The PDK used here is IHP SG13G2 with a modified .lib file: the timing, capacitance and power values were changed, while the .lef, .gds and wire RC files are unchanged. All results below are for the modified .lib, and differ from what the original PDK gives.

## config.mk

```make
export PLATFORM = ihp-sg13g2
export DESIGN_NAME = wb_arbiter_flat
export DESIGN_NICKNAME = d
export VERILOG_FILES = /design/src/rtl/wb_arbiter_if.sv /design/src/rtl/wb_arbiter.sv /design/src/flat_wrapper.sv
export SDC_FILE = /design/constraint.sdc
export NUM_CORES = 1
export LEC_CHECK = 0
export ABC_CLOCK_PERIOD_IN_PS = 1400
export BUFFER_PORTS_ARGS = -buffer_cell sg13g2_buf_1
export CORE_MARGIN = 20
export CORE_UTILIZATION = 30
export CTS_BUF_LIST = sg13g2_buf_2 sg13g2_buf_4 sg13g2_buf_8
export DETAILED_ROUTE_END_ITERATION = 7
export LIB_FILES = /design/modified/sg13g2_stdcell_typ_1p20V_25C.lib
export SLEW_MARGIN = 5
export SYNTH_ARGS = -nofsm -noshare
export SYNTH_HDL_FRONTEND = slang
export SYNTH_SLANG_ARGS = --single-unit
```

## constraint.sdc

```tcl
create_clock -name clk -period 1.4 [get_ports clk]
set_input_delay 0.42 -clock clk [delete_from_list [all_inputs] [get_ports clk]]
set_output_delay 0.42 -clock clk [all_outputs]
set_load 0.01 [all_outputs]
```

## src/rtl/wb_arbiter_if.sv

```systemverilog
// Writeback arbiter bus bundle: ALU and memory producer handshakes plus the
// registered register-file write port. The arbiter uses the slave modport,
// the producers / register-file side use the master modport.
interface wb_arbiter_if #(
    parameter int DATA_WIDTH    = 32,
    parameter int NUM_REGISTERS = 32
);
    localparam int ADDRESS_WIDTH = $clog2(NUM_REGISTERS);

    logic                     alu_valid_in;
    logic                     alu_ready_out;
    logic [ADDRESS_WIDTH-1:0] alu_rd_in;
    logic [DATA_WIDTH-1:0]    alu_data_in;

    logic                     mem_valid_in;
    logic                     mem_ready_out;
    logic [ADDRESS_WIDTH-1:0] mem_rd_in;
    logic [DATA_WIDTH-1:0]    mem_data_in;

    logic                     wr_en_out;
    logic [ADDRESS_WIDTH-1:0] rd_out;
    logic [DATA_WIDTH-1:0]    rd_data_out;

    modport slave (
        input  alu_valid_in,
        input  alu_rd_in,
        input  alu_data_in,
        input  mem_valid_in,
        input  mem_rd_in,
        input  mem_data_in,
        output alu_ready_out,
        output mem_ready_out,
        output wr_en_out,
        output rd_out,
        output rd_data_out
    );

    modport master (
        output alu_valid_in,
        output alu_rd_in,
        output alu_data_in,
        output mem_valid_in,
        output mem_rd_in,
        output mem_data_in,
        input  alu_ready_out,
        input  mem_ready_out,
        input  wr_en_out,
        input  rd_out,
        input  rd_data_out
    );
endinterface

```

## src/rtl/wb_arbiter.sv

```systemverilog
// Writeback arbiter: picks one of the ALU / memory results per cycle and
// drives a registered write into the register file. The ALU has fixed
// priority. Define WB_FAIRNESS_EN to compile in the starvation guard that
// forces the memory result through after MAX_STALL refusals.
//
// state     | meaning
// ----------|------------------------------------------------------------
// ST_NORMAL | ALU always ready, memory ready only when the ALU is idle
// ST_FORCE  | ALU held off, memory ready (starvation bound reached)
module wb_arbiter #(
    parameter int DATA_WIDTH    = 32,
    parameter int NUM_REGISTERS = 32,
    parameter int MAX_STALL     = 4
) (
    input  logic        clk,
    input  logic        rst_n,
    wb_arbiter_if.slave bus
);
    localparam int ADDRESS_WIDTH = $clog2(NUM_REGISTERS);
    localparam logic [ADDRESS_WIDTH-1:0] RD_ZERO = '0;

    if (MAX_STALL < 1) begin : g_max_stall_check
        $error("wb_arbiter: MAX_STALL must be at least 1");
    end

    logic                     alu_ready;
    logic                     mem_ready;
    logic                     alu_xfer;
    logic                     mem_xfer;
    logic [ADDRESS_WIDTH-1:0] win_rd;
    logic [DATA_WIDTH-1:0]    win_data;

    logic                     wr_en_q;
    logic [ADDRESS_WIDTH-1:0] rd_q;
    logic [DATA_WIDTH-1:0]    rd_data_q;

`ifdef WB_FAIRNESS_EN
    localparam int CNT_W = $clog2(MAX_STALL + 1);
    localparam logic [CNT_W-1:0] STALL_MAX = CNT_W'(MAX_STALL);

    typedef enum logic {
        ST_NORMAL = 1'b0,
        ST_FORCE  = 1'b1
    } state_t;

    state_t           state_q;
    state_t           state_d;
    logic [CNT_W-1:0] stall_q;
    logic [CNT_W-1:0] stall_d;

    // Arbitration state and starvation counter registers.
    always_ff @(posedge clk or negedge rst_n) begin
        if (!rst_n) begin
            state_q <= ST_NORMAL;
            stall_q <= '0;
        end else begin
            state_q <= state_d;
            stall_q <= stall_d;
        end
    end

    // Ready generation, counter update and state transitions.
    // FORCE is entered on the same edge the counter reaches MAX_STALL, so the
    // memory result is accepted on the (MAX_STALL+1)th edge of continuous
    // ALU traffic. Leaving FORCE always clears the counter: either the memory
    // result transferred, or its valid dropped and the force is abandoned.
    always_comb begin
        alu_ready = 1'b1;
        mem_ready = !bus.alu_valid_in;
        state_d   = state_q;
        stall_d   = stall_q;
        case (state_q)
            ST_NORMAL: begin
                if (bus.mem_valid_in && !bus.alu_valid_in) begin
                    stall_d = '0;
                end else if (bus.mem_valid_in && (stall_q != STALL_MAX)) begin
                    stall_d = stall_q + 1'b1;
                end
                if (stall_d == STALL_MAX) begin
                    state_d = ST_FORCE;
                end
            end
            ST_FORCE: begin
                alu_ready = 1'b0;
                mem_ready = 1'b1;
                state_d   = ST_NORMAL;
                stall_d   = '0;
            end
            default: begin
                state_d = ST_NORMAL;
                stall_d = '0;
            end
        endcase
    end
`else
    // Strict ALU priority; the memory path may wait indefinitely.
    always_comb begin
        alu_ready = 1'b1;
        mem_ready = !bus.alu_valid_in;
    end
`endif

    assign alu_xfer = bus.alu_valid_in && alu_ready;
    assign mem_xfer = bus.mem_valid_in && mem_ready;

    // Winning source mux; readies guarantee at most one transfer per cycle.
    always_comb begin
        win_rd   = bus.mem_rd_in;
        win_data = bus.mem_data_in;
        if (alu_xfer) begin
            win_rd   = bus.alu_rd_in;
            win_data = bus.alu_data_in;
        end
    end

    // Registered write port. A transfer to x0 is consumed but leaves the
    // address/data registers untouched so the port shows no activity.
    always_ff @(posedge clk or negedge rst_n) begin
        if (!rst_n) begin
            wr_en_q   <= 1'b0;
            rd_q      <= '0;
            rd_data_q <= '0;
        end else begin
            wr_en_q <= 1'b0;
            if ((alu_xfer || mem_xfer) && (win_rd != RD_ZERO)) begin
                wr_en_q   <= 1'b1;
                rd_q      <= win_rd;
                rd_data_q <= win_data;
            end
        end
    end

    assign bus.alu_ready_out = alu_ready;
    assign bus.mem_ready_out = mem_ready;
    assign bus.wr_en_out     = wr_en_q;
    assign bus.rd_out        = rd_q;
    assign bus.rd_data_out   = rd_data_q;

endmodule

```

## src/flat_wrapper.sv

```systemverilog
// flat-port wrapper written by rule: the top's interface ports become plain ports
module wb_arbiter_flat 
#(
    parameter int DATA_WIDTH    = 32,
    parameter int NUM_REGISTERS = 32,
    parameter int MAX_STALL     = 4
)
  (clk, rst_n, bus_alu_valid_in, bus_alu_rd_in, bus_alu_data_in, bus_mem_valid_in, bus_mem_rd_in, bus_mem_data_in, bus_alu_ready_out, bus_mem_ready_out, bus_wr_en_out, bus_rd_out, bus_rd_data_out);
  wb_arbiter_if #(.DATA_WIDTH(DATA_WIDTH), .NUM_REGISTERS(NUM_REGISTERS)) bus_i ();
  input  logic clk;
  input  logic rst_n;
  input wire logic [$bits(bus_i.alu_valid_in)-1:0] bus_alu_valid_in;
  input wire logic [$bits(bus_i.alu_rd_in)-1:0] bus_alu_rd_in;
  input wire logic [$bits(bus_i.alu_data_in)-1:0] bus_alu_data_in;
  input wire logic [$bits(bus_i.mem_valid_in)-1:0] bus_mem_valid_in;
  input wire logic [$bits(bus_i.mem_rd_in)-1:0] bus_mem_rd_in;
  input wire logic [$bits(bus_i.mem_data_in)-1:0] bus_mem_data_in;
  output wire logic [$bits(bus_i.alu_ready_out)-1:0] bus_alu_ready_out;
  output wire logic [$bits(bus_i.mem_ready_out)-1:0] bus_mem_ready_out;
  output wire logic [$bits(bus_i.wr_en_out)-1:0] bus_wr_en_out;
  output wire logic [$bits(bus_i.rd_out)-1:0] bus_rd_out;
  output wire logic [$bits(bus_i.rd_data_out)-1:0] bus_rd_data_out;
  assign bus_i.alu_valid_in = bus_alu_valid_in;
  assign bus_i.alu_rd_in = bus_alu_rd_in;
  assign bus_i.alu_data_in = bus_alu_data_in;
  assign bus_i.mem_valid_in = bus_mem_valid_in;
  assign bus_i.mem_rd_in = bus_mem_rd_in;
  assign bus_i.mem_data_in = bus_mem_data_in;
  assign bus_alu_ready_out = bus_i.alu_ready_out;
  assign bus_mem_ready_out = bus_i.mem_ready_out;
  assign bus_wr_en_out = bus_i.wr_en_out;
  assign bus_rd_out = bus_i.rd_out;
  assign bus_rd_data_out = bus_i.rd_data_out;
  wb_arbiter #(.DATA_WIDTH(DATA_WIDTH), .NUM_REGISTERS(NUM_REGISTERS), .MAX_STALL(MAX_STALL)) u_core (.clk(clk), .rst_n(rst_n), .bus(bus_i));
endmodule
```

## ihp-sg13g2_excerpts/config.mk

```make
# Some lines of ihp-sg13g2/config.mk
# A value set with ?= is a default, which the design's own settings replace.
export DONT_USE_CELLS += \
sg13g2_lgcp_1 \
sg13g2_sighold \
sg13g2_slgcp_1 \
sg13g2_dfrbp_2
export IO_PLACER_V ?= Metal2
export IO_PLACER_H ?= Metal3
export CORE_MARGIN ?= 17.5
export PLACE_DENSITY ?= 0.65
export MIN_ROUTING_LAYER    ?= Metal2
export MAX_ROUTING_LAYER    ?= Metal5
```

## ihp-sg13g2_excerpts/tech.lef

```lef
# Some lines of ihp-sg13g2/lef/sg13g2_tech.lef
LAYER Metal1
  TYPE ROUTING ;
  DIRECTION HORIZONTAL ;
  PITCH 0.42 ;
  WIDTH 0.16 ;
END Metal1
LAYER Metal2
  TYPE ROUTING ;
  DIRECTION VERTICAL ;
  PITCH 0.48 ;
  WIDTH 0.20 ;
END Metal2
LAYER Metal3
  TYPE ROUTING ;
  DIRECTION HORIZONTAL ;
  PITCH 0.42 ;
  WIDTH 0.20 ;
END Metal3
LAYER Metal4
  TYPE ROUTING ;
  DIRECTION VERTICAL ;
  PITCH 0.48 ;
  WIDTH 0.20 ;
END Metal4
LAYER Metal5
  TYPE ROUTING ;
  DIRECTION HORIZONTAL ;
  PITCH 0.42 ;
  WIDTH 0.20 ;
END Metal5
# Some lines of ihp-sg13g2/lef/sg13g2_stdcell.lef
SITE CoreSite
  CLASS CORE ;
  SIZE 0.48 BY 3.78 ;
END CoreSite
```

## ihp-sg13g2_excerpts/setRC.tcl

```tcl
# Some lines of ihp-sg13g2/setRC.tcl
# Resistance in kohm and capacitance in pF, per um of wire. Final timing uses extracted values instead.
set_layer_rc -layer Metal2 -resistance 2.53519E-03 -capacitance 1.69121E-04
set_layer_rc -layer Metal3 -resistance 1.54329E-03 -capacitance 1.82832E-04
set_layer_rc -layer Metal4 -resistance 6.31424E-04 -capacitance 1.66454E-04
set_layer_rc -layer Metal5 -resistance 6.84051E-04 -capacitance 8.57431E-05
set_wire_rc -signal -resistance 2.07259E-03 -capacitance 1.73072E-04
set_wire_rc -clock -resistance 2.48603E-03 -capacitance 1.44812E-04
```

## ihp-sg13g2_excerpts/modified/cells.lib

```liberty
/* modified .lib: these are not the original PDK's values */
/* An excerpt, not the whole library; the values are the modified ones that the flow read. Cells:
   for some kinds of gate, the type with the most total area after synthesis of the first run. Some
   cells of the worst setup path after layout of the first run are included. Some of that path's
   arcs have their delay table, with only the index points near the path's slews and loads. Where
   several tables fit an arc's edges, the slowest sets its delay; tables that set no delay on this
   path are left out. Further tables are examples, with their first few index points only.
   Everything else is left out. */
/* /design/modified/sg13g2_stdcell_typ_1p20V_25C.lib (modified) */
library (sg13g2_stdcell_typ_1p20V_25C) {
  delay_model : table_lookup;
  capacitive_load_unit (1,pf);
  leakage_power_unit : "1pW";
  time_unit : "1ns";
  voltage_unit : "1V";
  nom_voltage : 1.2;
  power_lut_template (POWER_7x7ds1) {
    variable_1 : input_transition_time;
    variable_2 : total_output_net_capacitance;
  }
  lu_table_template (TIMING_DELAY_7x7ds1) {
    variable_1 : input_net_transition;
    variable_2 : total_output_net_capacitance;
  }
  power_lut_template (passive_POWER_7x1ds1) {
    variable_1 : input_transition_time;
  }
  cell (sg13g2_a221oi_1) {
    area : 14.5152;
    cell_leakage_power : 61.5638;
    pin (Y) {
      direction : "output";
      function : "!((A1*A2)+(B1*B2)+C1)";
      max_capacitance : 0.3;
      timing () {
        related_pin : "C1";
        timing_sense : negative_unate;
        timing_type : combinational;
        when : "(!A1 * !A2 * B1 * !B2)";
        cell_rise (TIMING_DELAY_7x7ds1) {
          index_1 ("0.0186, 0.0966");
          index_2 ("0.001, 0.0234");
          values ( \
            "0.0614438, 0.230164", \
            "0.0901257, 0.262782" \
          );
        }
      }
      internal_power () {
        related_pin : "C1";
        rise_power (POWER_7x7ds1) {
          index_1 ("0.0186, 0.0966");
          index_2 ("0.001, 0.0234");
          values ( \
            "0.00254203, 0.00275516", \
            "0.00244429, 0.00259215" \
          );
        }
      }
    }
    pin (A1) {
      direction : "input";
      capacitance : 0.00302588;
    }
    pin (A2) {
      direction : "input";
      capacitance : 0.00306252;
    }
    pin (B1) {
      direction : "input";
      capacitance : 0.00298302;
    }
    pin (B2) {
      direction : "input";
      capacitance : 0.003081;
    }
    pin (C1) {
      direction : "input";
      capacitance : 0.00291302;
    }
  }
  cell (sg13g2_buf_2) {
    area : 9.072;
    cell_leakage_power : 72.618;
    pin (X) {
      direction : "output";
      function : "A";
      max_capacitance : 0.6;
      timing () {
        related_pin : "A";
        timing_sense : positive_unate;
        timing_type : combinational;
        cell_rise (TIMING_DELAY_7x7ds1) {
          index_1 ("0.0186, 0.0966, 0.174");
          index_2 ("0.001, 0.0468");
          values ( \
            "0.0527042, 0.11863", \
            "0.0878979, 0.15484", \
            "0.110669, 0.179003" \
          );
        }
      }
    }
    pin (A) {
      direction : "input";
      capacitance : 0.00335265;
    }
  }
  cell (sg13g2_dfrbpq_1) {
    area : 48.9888;
    cell_leakage_power : 214.417;
    pin (Q) {
      direction : "output";
      function : "IQ";
      max_capacitance : 0.3;
      timing () {
        related_pin : "CLK";
        timing_sense : non_unate;
        timing_type : rising_edge;
        cell_rise (TIMING_DELAY_7x7ds1) {
          index_1 ("0.0186, 0.0966");
          index_2 ("0.001, 0.0234");
          values ( \
            "0.139118, 0.197185", \
            "0.172556, 0.231135" \
          );
        }
      }
    }
    pin (CLK) {
      direction : "input";
      capacitance : 0.00285277;
      internal_power () {
        rise_power (passive_POWER_7x1ds1) {
          index_1 ("0.0186, 0.0966");
          values ( \
            "0.00618621, 0.00596988" \
          );
        }
      }
    }
    pin (D) {
      direction : "input";
      capacitance : 0.00146221;
    }
    pin (RESET_B) {
      direction : "input";
      capacitance : 0.00523926;
    }
    ff (IQ,IQN) {
      clear : "RESET_B'";
      clocked_on : "CLK";
      next_state : "D";
    }
  }
  cell (sg13g2_inv_1) {
    area : 5.4432;
    cell_leakage_power : 40.322;
    pin (Y) {
      direction : "output";
      function : "!(A)";
      max_capacitance : 0.3;
      timing () {
        related_pin : "A";
        timing_sense : negative_unate;
        timing_type : combinational;
        cell_rise (TIMING_DELAY_7x7ds1) {
          index_1 ("0.0186, 0.0966, 0.174");
          index_2 ("0.001, 0.0234, 0.039");
          values ( \
            "0.0156292, 0.0645216, 0.0973841", \
            "0.0302734, 0.096808, 0.13098", \
            "0.0375891, 0.122383, 0.16054" \
          );
        }
      }
      internal_power () {
        related_pin : "A";
        rise_power (POWER_7x7ds1) {
          index_1 ("0.0186, 0.0966, 0.174");
          index_2 ("0.001, 0.0234, 0.039");
          values ( \
            "0.00126025, 0.0016206, 0.00161564", \
            "0.00125987, 0.00142001, 0.00148363", \
            "0.00141216, 0.00137377, 0.00141221" \
          );
        }
      }
    }
    pin (A) {
      direction : "input";
      capacitance : 0.00352696;
    }
  }
  cell (sg13g2_mux2_1) {
    area : 18.144;
    cell_leakage_power : 174.901;
    pin (X) {
      direction : "output";
      function : "(!S*A0)+(S*A1)";
      max_capacitance : 0.3;
      timing () {
        related_pin : "A0";
        timing_sense : positive_unate;
        timing_type : combinational;
        cell_rise (TIMING_DELAY_7x7ds1) {
          index_1 ("0.0186, 0.0966");
          index_2 ("0.001, 0.0234");
          values ( \
            "0.0668757, 0.126655", \
            "0.0969375, 0.156998" \
          );
        }
      }
    }
    pin (A0) {
      direction : "input";
      capacitance : 0.00314202;
    }
    pin (A1) {
      direction : "input";
      capacitance : 0.00325961;
    }
    pin (S) {
      direction : "input";
      capacitance : 0.00570685;
    }
  }
  cell (sg13g2_nand2b_1) {
    area : 9.072;
    cell_leakage_power : 72.0261;
    pin (Y) {
      direction : "output";
      function : "!(!A_N*B)";
      max_capacitance : 0.3;
      timing () {
        related_pin : "A_N";
        timing_sense : positive_unate;
        timing_type : combinational;
        cell_rise (TIMING_DELAY_7x7ds1) {
          index_1 ("0.0186, 0.0966");
          index_2 ("0.001, 0.0234");
          values ( \
            "0.0427137, 0.0964017", \
            "0.0700617, 0.124218" \
          );
        }
      }
    }
    pin (A_N) {
      direction : "input";
      capacitance : 0.00242155;
    }
    pin (B) {
      direction : "input";
      capacitance : 0.0032674;
    }
  }
  cell (sg13g2_nor2_1) {
    area : 7.2576;
    cell_leakage_power : 60.5342;
    pin (Y) {
      direction : "output";
      function : "!(A+B)";
      max_capacitance : 0.3;
      timing () {
        related_pin : "B";
        timing_sense : negative_unate;
        timing_type : combinational;
        cell_fall (TIMING_DELAY_7x7ds1) {
          index_1 ("0.0186, 0.0966");
          index_2 ("0.001, 0.0234");
          values ( \
            "0.0221581, 0.074478", \
            "0.0436285, 0.120979" \
          );
        }
      }
    }
    pin (A) {
      direction : "input";
      capacitance : 0.00316231;
    }
    pin (B) {
      direction : "input";
      capacitance : 0.00303582;
    }
  }
  cell (sg13g2_o21ai_1) {
    area : 9.072;
    cell_leakage_power : 58.2544;
    pin (Y) {
      direction : "output";
      function : "!((A1+A2)*B1)";
      max_capacitance : 0.3;
      timing () {
        related_pin : "A2";
        timing_sense : negative_unate;
        timing_type : combinational;
        cell_rise (TIMING_DELAY_7x7ds1) {
          index_1 ("0.0186, 0.0966");
          index_2 ("0.001, 0.0234, 0.039");
          values ( \
            "0.0608232, 0.225019, 0.336685", \
            "0.0914133, 0.262072, 0.374105" \
          );
        }
      }
    }
    pin (A1) {
      direction : "input";
      capacitance : 0.00485503;
    }
    pin (A2) {
      direction : "input";
      capacitance : 0.00481046;
    }
    pin (B1) {
      direction : "input";
      capacitance : 0.00462187;
    }
  }
  cell (sg13g2_or4_1) {
    area : 14.5152;
    cell_leakage_power : 70.7421;
    pin (X) {
      direction : "output";
      function : "(A+B+C+D)";
      max_capacitance : 0.3;
      timing () {
        related_pin : "B";
        timing_sense : positive_unate;
        timing_type : combinational;
        cell_fall (TIMING_DELAY_7x7ds1) {
          index_1 ("0.0186, 0.0966, 0.174");
          index_2 ("0.001, 0.0234");
          values ( \
            "0.155939, 0.230702", \
            "0.178752, 0.253649", \
            "0.195785, 0.271207" \
          );
        }
      }
    }
    pin (A) {
      direction : "input";
      capacitance : 0.00339008;
    }
    pin (B) {
      direction : "input";
      capacitance : 0.00327127;
    }
    pin (C) {
      direction : "input";
      capacitance : 0.00322835;
    }
    pin (D) {
      direction : "input";
      capacitance : 0.0031208;
    }
  }
  cell (sg13g2_tiehi) {
    area : 7.2576;
    cell_leakage_power : 36.5816;
    pin (L_HI) {
      direction : "output";
      function : "1";
    }
  }
}
```

# results with the modified .lib
### Use of the excerpt's cells after synthesis of the first run

Cells by type
* dfrbpq_1: number 38, total area 1861.6 um^2
* a221oi_1: number 37, total area 537.1 um^2
* inv_1: number 72, total area 391.9 um^2
* nor2_1: number 36, total area 261.3 um^2
* buf_2: number 7, total area 63.5 um^2
* mux2_1: number 1, total area 18.1 um^2
* o21ai_1: number 2, total area 18.1 um^2
* or4_1: number 1, total area 14.5 um^2
* nand2b_1: number 1, total area 9.1 um^2
* tiehi: number 1, total area 7.3 um^2
* types not in the excerpt (6): number 12, total area 103.4 um^2
* total: number 208, total area 3285.9 um^2

### Cell delays on the worst setup path of the routed design of the first run

Loads are pin plus wire capacitance. Wire resistance can move a delay away from a plain table lookup.

* path type: input-to-reg
* input arrival: 0.4200 ns

Arc by arc
* buf_1: timing arc A -> X, edges fall -> fall, input wire delay 0.0000 ns, input slew 0.0001 ns, fanout 2, output load 0.0098 pF, arc delay 0.0625 ns, arrival at the output 0.4826 ns
* or4_1: timing arc B -> X, edges fall -> fall, input wire delay 0.0001 ns, input slew 0.0363 ns, fanout 3, output load 0.0178 pF, arc delay 0.2170 ns, arrival at the output 0.6996 ns
* o21ai_1: timing arc A2 -> Y, edges fall -> rise, input wire delay 0.0002 ns, input slew 0.0787 ns, fanout 2, output load 0.0113 pF, arc delay 0.1623 ns, arrival at the output 0.8622 ns
* buf_2: timing arc A -> X, edges rise -> rise, input wire delay 0.0001 ns, input slew 0.1521 ns, fanout 6, output load 0.0376 pF, arc delay 0.1578 ns, arrival at the output 1.0202 ns
* buf_2: timing arc A -> X, edges rise -> rise, input wire delay 0.0010 ns, input slew 0.0825 ns, fanout 8, output load 0.0400 pF, arc delay 0.1379 ns, arrival at the output 1.1591 ns
* nor2_1: timing arc B -> Y, edges rise -> fall, input wire delay 0.0007 ns, input slew 0.0856 ns, fanout 1, output load 0.0038 pF, arc delay 0.0500 ns, arrival at the output 1.2098 ns
* a221oi_1: timing arc C1 -> Y, edges fall -> rise, input wire delay 0.0000 ns, input slew 0.0320 ns, fanout 1, output load 0.0035 pF, arc delay 0.0851 ns, arrival at the output 1.2949 ns

* data arrival time: 1.2949 ns
* data required time: 1.4990 ns
* slack: 0.2041 ns

# results with the modified .lib
==> results of run 1 <==
==> synth_stat cells <==
cell	number	area, um^2
a21oi_1	3	27.22
a221oi_1	37	537.1
buf_1	4	29.03
buf_2	7	63.50
dfrbpq_1	38	1862
inv_1	72	391.9
mux2_1	1	18.14
nand2_1	1	7.258
nand2b_1	1	9.072
nor2_1	36	261.3
nor2_2	1	10.89
nor2b_1	2	18.14
nor4_1	1	10.89
o21ai_1	2	18.14
or4_1	1	14.52
tiehi	1	7.258
==> cell type report <==
cell class	instances	area, um^2	share of cell area [%]
Tie cell	1	7.258	0.1589
Inverter	72	391.9	8.582
Multi-Input combinational cell	86	932.6	20.42
Timing Repair Buffer	146	1225	26.82
Sequential cell	38	1862	40.76
Clock buffer	11	148.8	3.258
==> worst reg2reg max path, stage by stage, from the launching register on <==
cell and delay (ns):
dfrbpq_1 0.17, inv_1 0.03, a221oi_1 0.15
==> routing by layer <==
layer	vias to the layer above	global-route usage [%]	part of all wire [%]
Metal1	1001	-	-
Metal2	792	14.04	50
Metal3	4	10.36	50
Metal4	0	0	0.16
Metal5	-	0	0
==> flip-flops by register name, summed over array words and instances (netlist names) <==
register	flops
u_core.bus.wr_en_out	1
u_core.bus.rd_data_out	32
u_core.bus.rd_out	5
==> path summary, 6_finish.rpt <==
kind | start | end | slack, ns | cells past startpoint
min in group asynchronous | rst_n | u_core.bus.rd_data_out[30] | 0.51 | 1
worst min-delay path | u_core.bus.rd_data_out[5] | u_core.bus.rd_data_out[5] | 0.27 | 2
worst min register to register | u_core.bus.rd_data_out[5] | u_core.bus.rd_data_out[5] | 0.27 | 2
max in group asynchronous | rst_n | u_core.bus.rd_data_out[17] | 0.58 | 3
worst max register to register | u_core.bus.rd_data_out[8] | u_core.bus.rd_data_out[8] | 0.92 | 2
worst max-delay path | bus_mem_rd_in[1] | u_core.bus.rd_data_out[22] | 0.20 | 7
==> kinds of logic (layout without fill, tap and decap cells) <==
| kind of cell | Yosys count | after routing | synth area share [%] |
|---|---|---|---|
| AOI/OAI and AO/OA | 42 | 42 | 17.73 |
| buffers and inverters | 83 | 229 | 14.74 |
| DFF | 38 | 38 | 56.65 |
| muxes | 1 | 1 | 0.5522 |
| other | 1 | 1 | 0.2209 |
| and+or+nand+nor | 43 | 43 | 10.10 |
==> power by group through the flow <==
stage / clock [mW] / sequential (mW) / combinational [mW]
after global routing: 0.539 / 0.914 / 0.347
after floorplan: 0 / 0.928 / 0.0961
after CTS: 0.500 / 0.906 / 0.314
final: 0.489 / 0.904 / 0.307
after global placement: 0 / 0.911 / 0.309
after detailed placement: 0 / 0.912 / 0.313
==> metrics by stage <==
stage               setup TNS (ns)  hold WS, ns  cell area, um^2
floorplan                        0       0.2689             3286
global placement           -0.1112       0.2579             4418
detailed placement         -0.4880       0.2621             4418
CTS                              0       0.2723             4567
global route                     0       0.2824             4567
finish                           0       0.2700             4567
==> impl_metrics.ini, run 1 <==
[clock_tree]
numCtsBuffers = 9
path_clk_slew_ns = 0.04
postCtsResizedCells = 0
clock-sinks = 38
cts.root.buffer_cell = buf_4
post_cts_hold_buffer_count = 0
clock_latency_on_the_worst_skew_pair_ns = 0.22
tritoncts = done
post_cts.repair.setup_buffers = 0
clock_tree.buffer_depth = 2
number_of_h_tree_levels = 3

[synthesis]
ys.warnings.count = 1
synthesized_area_mm2 = 0.003286
post_synth.cell_area_avg_um2 = 15.80
synthesis.nets = 286
synth.distinct_cells = 16
post_synthesis_cells = 208
synth-seq-cells = 38
synth.yosys.seq_area_share_pct = 56.65

[critical_path]
crit_fanout = 8
worstPathRequired_ns = 1.50
worstPathCellList = buf_1, or4_1, o21ai_1, buf_2, buf_2, nor2_1, a221oi_1
path_buf_inv = 3
worst_setup_path_end_kind = flop
critical-path-slowest-cell = or4_1
crit_path_frequent_cell = buf_2
worst_path_largest_cell_delay_ns = 0.22
cp-start-kind = primary input
worstSetupPathType = in2reg
cp_top_family = buffers and inverters
cp_data_arrival_time_ns = 1.29

[grt]
grt_start_max_net_pins = 9
grt_residual_overflow = 0
grt_pass1_vias = 2069
grt_pass1_wl_um = 13720
number_of_antenna_violations_at_the_first_check_in_global_routing = 0
global_route_usage_over_all_layers_pct = 5.999

[drt]
route.detailed.vias_per_inst = 5.076
via_total_after_detailed_routing = 1797
detail_route.drc_violations = 0
route.detailed.wl_per_inst_um = 25.21
antenna_nets_post_route = 0
dr.pass1.iters = 4
metal2Wirelength_um = 4466
dr_wl_metal3_um = 4446
wl_metal4_um = 14
drt_wl_total_um = 8926
detailedRoute.firstIterationViolations = 61

[floorplan]
fp.coreArea_mm2 = 0.01024
die_x_um = 144.7
floorplan.rows = 26
io_pins = 118
die_area_mm2 = 0.02093
initial_utilization_pct = 32.10
die_span_y_um = 144.7
n_tap_cell = 0

[sta]
final-max-slew-violation-count = 0
finalSetupViolCount = 0
relSlewSlack_pct = 91.62
drv_fanout = 0
rsz_0062_raised_after_global_routing = false
final_hold_viol_count = 0
max_freq_ghz = 0.8362
timing_worst_slew_pin_value_ns = 0.2101
finalWorstSetupSlack_ns = 0.2041
final.min_clock_period_ns = 1.196
fin_worst_skew_ns = 0
layout_worst_path_cycle_share_pct = 85.42

[pwr]
leakage_power_summed_over_all_cells_nw = 224.8
pwr-share-comb_pct = 18.1
vdd_ir_drop_max_v = 0.003810
power_per_cell_area_mw_per_mm2 = 372.4
net-switching-power_mw = 0.4749
design_power_total_mw = 1.701
share_seq_of_total_power_pct = 53.2
netSwitchingFraction_pct = 27.93
power_report.internal_total_mw = 1.225
clkPwrFrac_pct = 28.7

[final_layout]
final_cell_count_no_fill = 354
finish.utilization_pct = 44.61
layout.cells.most_common_list = 126 x buf_1, 72 x inv_1, 38 x dfrbpq_1
num_antenna_cells = 0
design.final.nets = 432
fillCellCount = 644
syn_to_final_growth_pct = 38.98
layout.cells.most_common = buf_1
post_route_cells_drive_above_1_share_pct = 9.040

[placed_design]
finalWeightedCongestion = 0.5923
buffer_ports.inserted = 116
dp_slack_ns = -0.03973
place_hpwl_um = 7527
post-place-cells = 343

[min_path]
hp-class = reg2reg

[outcome]
status = finished, final reports clean

[flow_run]
drv.max_cap_violation_count = 0
(Power assumes the default switching activity.)
==> run 2, diff against run 1 <==
- CORE_UTILIZATION: 30 -> 45
- PLACE_DENSITY: default -> 0.81
- RECOVER_POWER: default -> 100
# results with the modified .lib
==> run 2 against run 1 <==
  * Clock skew unchanged
  * Non-clock buffer count up 2
  * Sequential cell count unchanged
  * Sequential power about the same
  * Global-route usage up 1.7 points
  * Core utilization up 22 points
  * Fmax down 8.4%
  * Register-to-register slack about the same
  * Highest routed layer unchanged
  * Hold slack about the same
==> impl_metrics.ini, run 2 (same netlist as run 1, synthesis figures left out) <==
[clock_tree]
numCtsBuffers = 9
clock_tree.buffer_depth = 2
clock_latency_on_the_worst_skew_pair_ns = 0.22
post_cts_hold_buffer_count = 0
post_cts.repair.setup_buffers = 0
postCtsResizedCells = 0
clock-sinks = 38
path_clk_slew_ns = 0.04
tritoncts = done
number_of_h_tree_levels = 3
cts.root.buffer_cell = buf_4

[critical_path]
worst_setup_path_end_kind = flop
reg2reg_from = u_core.bus.rd_data_out[24]
cp-start-kind = primary input
cp_data_arrival_time_ns = 1.39
worstSetupPathType = in2reg
worst_setup_path_startpoint = bus_alu_rd_in[3]
worstPathRequired_ns = 1.48
crit_fanout = 6

[pwr]
leakage_power_summed_over_all_cells_nw = 91.27
power_per_cell_area_mw_per_mm2 = 373.1
vdd_ir_drop_max_v = 0.002265

[floorplan]
floorplan.rows = 21
initial_utilization_pct = 48.72
die_area_mm2 = 0.01574
fp.coreArea_mm2 = 0.006744
io_pins = 118
die_span_y_um = 125.5
die_x_um = 125.5
n_tap_cell = 0

[grt]
grt_start_max_net_pins = 9
grt_pass1_vias = 1960
global_route_usage_over_all_layers_pct = 7.675
grt_pass1_wl_um = 13050
number_of_antenna_violations_at_the_first_check_in_global_routing = 0
grt_residual_overflow = 0

[drt]
metal2Wirelength_um = 4382
route.detailed.wl_per_inst_um = 24.51
antenna_nets_post_route = 0
wl_metal4_um = 126
drt_wl_total_um = 8724
route.detailed.vias_per_inst = 5.104
via_total_after_detailed_routing = 1817
dr_wl_metal3_um = 4215
detail_route.drc_violations = 0
detailedRoute.firstIterationViolations = 93
dr.pass1.iters = 4

[sta]
final_hold_viol_count = 0
final.min_clock_period_ns = 1.306
drv_fanout = 0
relSlewSlack_pct = 91.26
final-max-slew-violation-count = 0
layout_worst_path_cycle_share_pct = 93.27
fin_worst_skew_ns = 0
finalWorstSetupSlack_ns = 0.09420
max_freq_ghz = 0.7658
rsz_0062_raised_after_global_routing = false
timing_worst_slew_pin_value_ns = 0.2192
finalSetupViolCount = 0

[final_layout]
post_route_cells_drive_above_1_share_pct = 6.180
syn_to_final_growth_pct = 37.33
post_layout_inst_area_mm2 = 0.004512
largest_register_ff_count = 32
design.final.nets = 434
layout.cells.most_common_list = 137 x buf_1, 72 x inv_1, 38 x dfrbpq_1
num_antenna_cells = 0
finish.utilization_pct = 66.91
layout.cells.most_common = buf_1

[flow_run]
drv.max_cap_violation_count = 0

[min_path]
worstHoldStart = u_core.bus.rd_data_out[20]
hp-class = reg2reg

[placed_design]
finalWeightedCongestion = 0.6070
place_hpwl_um = 7441
detailed_place.area_mm2 = 0.004411
buffer_ports.inserted = 116
dp_slack_ns = -0.08764

[outcome]
status = finished, final reports clean
## run 2: cell count changes in the layout (fill, tap and decap cells not counted)
cell / before / now
buf_1: 126 / 137
nor2_1: 36 / 37
nor2_2: 1 / 0
buf_2: 10 / 5
buf_8: 7 / 4
buf_4: 14 / 13
## run 2: power breakdown
group | internal (mW) | switching (mW) | total (mW)
logic | 0.120 | 0.178 | 0.298
clock network | 0.231 | 0.249 | 0.480
registers | 0.866 | 0.0396 | 0.906
total | 1.22 | 0.466 | 1.68
## run 2: final cells by class
| type | count | area, um^2 |
|---|---|---|
| Fill cell | 360 | 2232 |
| Sequential cell | 38 | 1862 |
| Timing Repair Buffer | 148 | 1174 |
| Multi-Input combinational cell | 86 | 929.0 |
| Inverter | 72 | 391.9 |
| Clock buffer | 11 | 148.8 |
| Tie cell | 1 | 7.258 |
## run 2: worst paths after layout
check,endpoint,slack [ns],cells past startpoint
setup reg to reg,u_core.bus.rd_data_out[24],0.91,2
min in group asynchronous,u_core.bus.rd_data_out[9],0.51,1
setup / recovery,u_core.bus.rd_data_out[3],0.09,7
hold reg to reg,u_core.bus.rd_data_out[20],0.27,2
hold / removal,u_core.bus.rd_data_out[20],0.27,2
max in group asynchronous,u_core.bus.rd_data_out[16],0.39,3
## run 2: routing by layer
| metal | share of wire [%] | global-route usage, % | vias up |
|---|---|---|---|
| Metal5 | 0 | 0 | - |
| Metal1 | - | - | 993 |
| Metal2 | 50 | 19.05 | 788 |
| Metal3 | 48 | 12.45 | 36 |
| Metal4 | 1.4 | 0 | 0 |
## run 2: stage by stage
stage	setup TNS [ns]	hold slack [ns]	power (mW)	instances
CTS	0	0.2716	1.710	356
finish	0	0.2696	1.683	356
floorplan	0	0.2689	1.024	208
global placement	-0.01994	0.2570	1.209	345
global route	0	0.2794	1.778	356
detailed placement	-1.537	0.2611	1.221	345
## run 2: worst max-delay path, cell delays in order
cell	delay, ns
buf_1	0.07
nor4_1	0.21
nor2b_1	0.20
nor2_1	0.10
buf_4	0.10
buf_1	0.11
a221oi_1	0.18
